--- src/rtl/kanagawa_dcram_read_stage.sv ---
// Read-side controller for a dual-clock FIFO on a fixed-latency dual-port RAM.
// Issues RAM reads against credit, captures returning words, streams them out.
module kanagawa_dcram_read_stage #(
  parameter int DATA_WIDTH   = 32,
  parameter int ADDR_WIDTH   = 9,
  parameter int READ_LATENCY = 2
) (
  input  logic                  rdclk,
  input  logic                  rdrst_n,
  input  logic [ADDR_WIDTH:0]   wrptr_sync_in,
  output logic [ADDR_WIDTH:0]   rdptr_out,
  output logic [ADDR_WIDTH-1:0] readaddr_out,
  input  logic [DATA_WIDTH-1:0] ram_data_in,
  output logic                  valid_out,
  input  logic                  ready_in,
  output logic [DATA_WIDTH-1:0] data_out,
  output logic                  empty_out
);

  localparam int OBUF_DEPTH = READ_LATENCY + 2;
  localparam int PW = $clog2(OBUF_DEPTH);
  localparam int CW = $clog2(OBUF_DEPTH + 1) + 1;
  localparam logic [CW-1:0] DEPTH_C = CW'(OBUF_DEPTH);
  localparam logic [PW-1:0] LAST_C  = PW'(OBUF_DEPTH - 1);

  logic [ADDR_WIDTH:0]     rdptr_q, rdptr_d, avail;
  logic [READ_LATENCY-1:0] infl_q, infl_d;
  logic [CW-1:0]           icnt_q, icnt_d;
  logic [CW-1:0]           ocnt_q, ocnt_d;
  logic [PW-1:0]           head_q, head_d;
  logic [PW-1:0]           tail_q, tail_d;
  logic [DATA_WIDTH-1:0]   obuf_q [OBUF_DEPTH];
  logic                    issue, cap, pop;

  assign avail = wrptr_sync_in - rdptr_q;
  // Credit counts only registered state; a same-cycle pop frees nothing yet.
  assign issue = (avail != '0) && ((icnt_q + ocnt_q) < DEPTH_C);
  assign cap   = infl_q[READ_LATENCY-1];
  assign pop   = valid_out && ready_in;

  always_comb begin
    rdptr_d = rdptr_q + (ADDR_WIDTH+1)'(issue);
    infl_d = '0;
    infl_d[0] = issue;
    for (int i = 1; i < READ_LATENCY; i++) begin
      infl_d[i] = infl_q[i-1];
    end
    icnt_d = icnt_q + CW'(issue) - CW'(cap);
    ocnt_d = ocnt_q + CW'(cap) - CW'(pop);
    head_d = head_q;
    tail_d = tail_q;
    if (pop) begin
      head_d = (head_q == LAST_C) ? '0 : head_q + 1'b1;
    end
    if (cap) begin
      tail_d = (tail_q == LAST_C) ? '0 : tail_q + 1'b1;
    end
  end

  always_ff @(posedge rdclk or negedge rdrst_n) begin
    if (!rdrst_n) begin
      rdptr_q <= '0;
      infl_q  <= '0;
      icnt_q  <= '0;
      ocnt_q  <= '0;
      head_q  <= '0;
      tail_q  <= '0;
      for (int i = 0; i < OBUF_DEPTH; i++) begin
        obuf_q[i] <= '0;
      end
    end else begin
      rdptr_q <= rdptr_d;
      infl_q  <= infl_d;
      icnt_q  <= icnt_d;
      ocnt_q  <= ocnt_d;
      head_q  <= head_d;
      tail_q  <= tail_d;
      if (cap) begin
        obuf_q[tail_q] <= ram_data_in;
      end
    end
  end

  assign rdptr_out    = rdptr_q;
  assign readaddr_out = rdptr_q[ADDR_WIDTH-1:0];
  assign valid_out    = (ocnt_q != '0);
  assign data_out     = obuf_q[head_q];
  assign empty_out    = (ocnt_q == '0) && (icnt_q == '0) && (avail == '0);

endmodule

--- config.mk ---
export PLATFORM = ihp-sg13g2
export DESIGN_NAME = kanagawa_dcram_read_stage
export DESIGN_NICKNAME = d
export VERILOG_FILES = /design/src/rtl/kanagawa_dcram_read_stage.sv
export SDC_FILE = /design/constraint.sdc
export NUM_CORES = 1
export LEC_CHECK = 0
export BUFFER_PORTS_ARGS = -buffer_cell sg13g2_buf_4
export CAP_MARGIN = 0
export CORE_UTILIZATION = 55
export CTS_CLUSTER_DIAMETER = 100
export DETAILED_ROUTE_END_ITERATION = 6
export GPL_TIMING_DRIVEN = 0
export PLACE_DENSITY = 0.79
export SYNTH_ARGS = -nofsm -noshare
export SYNTH_HDL_FRONTEND = slang
export SYNTH_SLANG_ARGS = --single-unit
--- constraint.sdc ---
create_clock -name rdclk -period 2.15 [get_ports rdclk]
set_clock_uncertainty 0.1 [all_clocks]
set_input_delay 0.43 -clock rdclk [delete_from_list [all_inputs] [get_ports rdclk]]
set_output_delay 0.43 -clock rdclk [all_outputs]
set_load 0.02 [all_outputs]
; Word level (Yosys, flattened, before mapping)
; Cells that the tools add are included.
[word_totals]
reg_bits = 152
input_bits = 45
[classes]
n_bitwise = 2
add_sub_neg = 9
n_reduce_logical = 10
n_eq_ne = 2
n_mux = 8
n_lt_le_gt_ge = 4
[op_table]
columns = cell, count
row1 = 128-bit bitwise mux, 1
row2 = 32-bit two-way mux, 3
row3 = 32-bit binary-select mux with 2-bit select, 1
row4 = 32-bit demux with 2-bit select, 1
row5 = 10-bit by 1-bit adder with 10-bit output, 1
row6 = 10-bit zero test, 1
row7 = 10-bit nonzero test, 1
row8 = 10-bit subtractor, 1
row9 = 4-bit by 1-bit adder with 4-bit output, 2
row10 = 4-bit zero test, 2
row11 = 4-bit by 1-bit subtractor with 4-bit output, 2
row12 = "3-bit >= comparator, second input constant", 2
row13 = 2-bit inverter with 3-bit output, 2
row14 = 1-bit logical AND, 5
row15 = "2-bit by 1-bit adder with 2-bit output, second input constant", 2
row16 = 4-bit adder, 1
row17 = "2-bit == test, second input constant", 2
row18 = "4-bit by 3-bit < comparator with 1-bit output, second input constant", 1
row19 = 2-bit two-way mux, 2
row20 = 4-bit nonzero test, 1
row21 = "3-bit by 1-bit < comparator with 1-bit output, second input constant", 1

; Longest topological paths before layout
[logic_depth]
ltp_word = 6
mapped_depth = 10

; Worst setup path before layout
; No wires, ideal clock.
[synth_path]
kind = input to output
startpoint = input wrptr_sync_in[5]
endpoint = output empty_out
required_ns = 1.620
path_stages = 6
slack_ns = 0.202
arrival_time_ns = 1.418
cell_sequence = nor2b_2 > o21ai_1 > nand3_1 > o21ai_1 > nand4_1 > nor4_1
[synth_between]
elab_chain_cells = 3
[synth_lines]
columns = element, line_no
row1 = from (decl), 10  ; input logic [ADDR_WIDTH:0] wrptr_sync_in,
row2 = 10-bit subtractor, 35  ; assign avail = wrptr_sync_in - rdptr_q;
row3 = 10-bit zero test, 88  ; assign empty_out = (ocnt_q == '0) && (icnt_q == '0) && (avail == '0);
row4 = 1-bit logical AND, 88
row5 = to (decl), 17  ; output logic empty_out
; No other way between the ends.

; Worst setup path after layout
[layout_path]
startpoint = register rdptr_q[5], in the netlist rdptr_out[5]
endpoint = output empty_out
[layout_between]
elab_chain_cells = 3
[layout_lines]
columns = element, line_no
row1 = from (decl), 26  ; logic [ADDR_WIDTH:0] rdptr_q, rdptr_d, avail;
row2 = from (signal assigned), 72  ; rdptr_q <= rdptr_d;
row3 = 10-bit subtractor, 35
row4 = 10-bit zero test, 88
row5 = 1-bit logical AND, 88
; No other way between the ends.

==> qor.csv <==
stage,metric,value,unit
status,status,"finished, violations left",
status,violations,fanout limit,
grt,grt_pass1_wl,36000,um
sta,setup_violations,0,
logic_synthesis,ys_types,32,
drt,drc,0,
clocking,clk_latency,360,ps
logic_synthesis,yosys.area.top_type,dfrbpq_1,
critical_path,arrival,1480,ps
logic_synthesis,avgSynthCellArea,26.4,um2
power,leakagePower,0.542,uW
hold_path,hp-class,flop to flop,
floorplanning,num_rows,39,
grt,grt.total_usage,9.15,%
final_layout,fillers,873,
drt,drt-vias-per-instance,6.54,
floorplanning,initial_utilization,56.7,%
placed_design,io_buffers,97,
grt,overflow,0,
power,vdd_drop_max,7.80,mV
final_layout,fin_util,71.9,%
critical_path,required,1620,ps
sta,hold_violations,0,
sta,tightest_slew,451,ps
grt,grt_max_degree,17,
critical_path,path_class,flop to output pin,
final_layout,syn2layout_area_growth,26.8,%
clocking,tritoncts,built,
critical_path,end_kind,output pin,
floorplanning,die_area,34800,um2
grt,grt_util_metal4,0.103,%
drt,dr_total_vias,4483,
clocking,cts_max_level,5,
logic_synthesis,yosys_warnings,1,
drt,routed_wl,23200,um
logic_synthesis,synthCells,479,
logic_synthesis,synth_nets,524,
final_layout,nets,724,
sta,fin_hold_ws,92.8,ps
final_layout,final_common_cell,dfrbpq_1,
clocking,clk_pin_slew,30,ps
final_layout,antenna_cells,0,
power,power_density,548,nW/um2
floorplanning,core_region_area,22300,um2
sta,max_slew_margin,82.0,%
drt,drtIter0Drc,147,
logic_synthesis,synthTopCellsByArea,"dfrbpq_1 (59%), mux2_1 (19%), mux4_1 (9.6%)",
clocking,root_buffer,buf_8,
grt,antenna_found_initial,0,
power,power,8780,uW
logic_synthesis,synth-seq-cells,152,
grt,busiest_layer,Metal2,
drt,first_pass_iters,4,
critical_path,crit_start,rdptr_out[5],
grt,grt_pass1_vias,5076,
clocking,clock_path_buffers,3,
critical_path,cp_max_fo,6,
critical_path,reg2reg_slack,250,ps
flow_run,drv_cap,0,
clocking,cts_buffers,49,
drt,ant_nets,0,
sta,rsz0062_at_grt,yes,
sta,drv_slew,0,
floorplanning,ios,98,
sta,fanout_violations,1,
sta,layout_min_cycle_time,2010,ps
placed_design,dp.final_hpwl,17100,um
sta,clock.fmax,497,MHz
logic_synthesis,synth.cell_area,12600,um2
hold_path,holdCritStartpoint,infl_q[0],
placed_design,gp_congestion,0.565,
logic_synthesis,synth_top_area_share,58.9,%
logic_synthesis,yosysSeqAreaShare,58.9,%
final_layout,drive_above_1_share,25.7,%
floorplanning,taps,0,
critical_path,crit_path_start_kind,flop,
drt,wl_per_cell,33.8,um
floorplanning,die_w,187,um
final_layout,layout_common_cells,"dfrbpq_1 (142), mux2_1 (129), buf_4 (102)",
sta,min_period_over_period,93.6,%
floorplanning,die_h,187,um
grt,gr-usage-metal3,14.7,%
critical_path,r2r_start,icnt_q[0],
grt,grt_util_metal2,22.6,%
clocking,cts_sinks,152,
-- per-stage QoR --
stage,cells,cell area [um2],setup slack (ps),TNS (ps)
finish,685,16000,138,0
global route,685,16000,-19.1,-19.1
detailed placement,624,14400,20.3,0
floorplan,479,12600,202,0
global placement,576,14100,14.9,0
CTS,681,16000,21.5,0
-- routing by layer --
metal | share of wire [%] | wire (um) | vias up
Metal2 | 54 | 12600 | 2149
Metal4 | 0.62 | 143 | 8
Metal3 | 45 | 10400 | 35
Metal5 | 0.086 | 20 | -
Metal1 | - | - | 2291
-- sequential cells by signal, summed over array words and instances (netlist names) --
signal     cells
obuf_q       128
rdptr_out     10
icnt_q         4
ocnt_q         4
head_q         2
infl_q         2
tail_q         2
-- timing repair --
item                                    in CTS  in global routing
pin swaps                                    1                  3
hold buffers                                 0                  0
resized for setup                            8                 12
endpoints found under the setup margin      25                  7
setup buffers                                1                  4
-- Yosys cell counts (all sizes together) --
cell,n
mux4,32
and3,1
nand2,14
nand3,10
o21ai,11
mux2,132
xor2,10
xnor2,17
or3,1
and4,1
nor2,9
a21oi,7
or4,1
inv,12
nor2b,4
dfrbpq,152
or2,1
a221oi,2
nor4,4
nand2b,6
nor3,8
nand4,2
nand3b,1
buf,40
and2,1
-- worst paths after layout --
kind | end | depth (start not counted)
min | infl_q[1] | 0
min in group asynchronous | obuf_q[8] | 3
max in group asynchronous | obuf_q[113] | 5
max | empty_out | 7
max reg2reg | rdptr_out[9] | 10
min reg2reg | infl_q[1] | 0
-- cells by family (layout without fill, tap and decap cells) --
family                    count (synthesis)  after routing  synth area share (%)
buffers and inverters                    52            258                  3.20
DFF                                     152            152                  58.9
muxes                                   164            164                  28.6
AOI/OAI and AO/OA                        20             20                  1.56
xor gates and xnor gates                 27             27                  3.10
and+or+nand+nor                          64             64                  4.62
-- power by group --
part	switching, uW	internal [uW]	total, uW
Clock	971	2220	3190
Combinational	654	998	1650
Sequential	53.9	3890	3940
Total	1680	7100	8780
-- critical path: stages, from the launching register on --
cell and delay [ps]:
dfrbpq_2 230, nand2b_1 100, o21ai_1 80, nand3_1 110, o21ai_1 110, nand4_1 220, nor4_2 140, buf_4 140
-- layout make-up --
cell class / instances / area [um2] / area share [%]
clock buffers: 49 / 1500 / 9.38
clock inverters: 8 / 43.5 / 0.272
inverters: 12 / 68.9 / 0.430
multi-input cells: 275 / 4810 / 30.0
plain buffers: 39 / 330 / 2.06
flip-flops and latches: 152 / 7460 / 46.5
repair buffers: 150 / 1820 / 11.3
No activity file was read; power rests on OpenSTA's default activity.
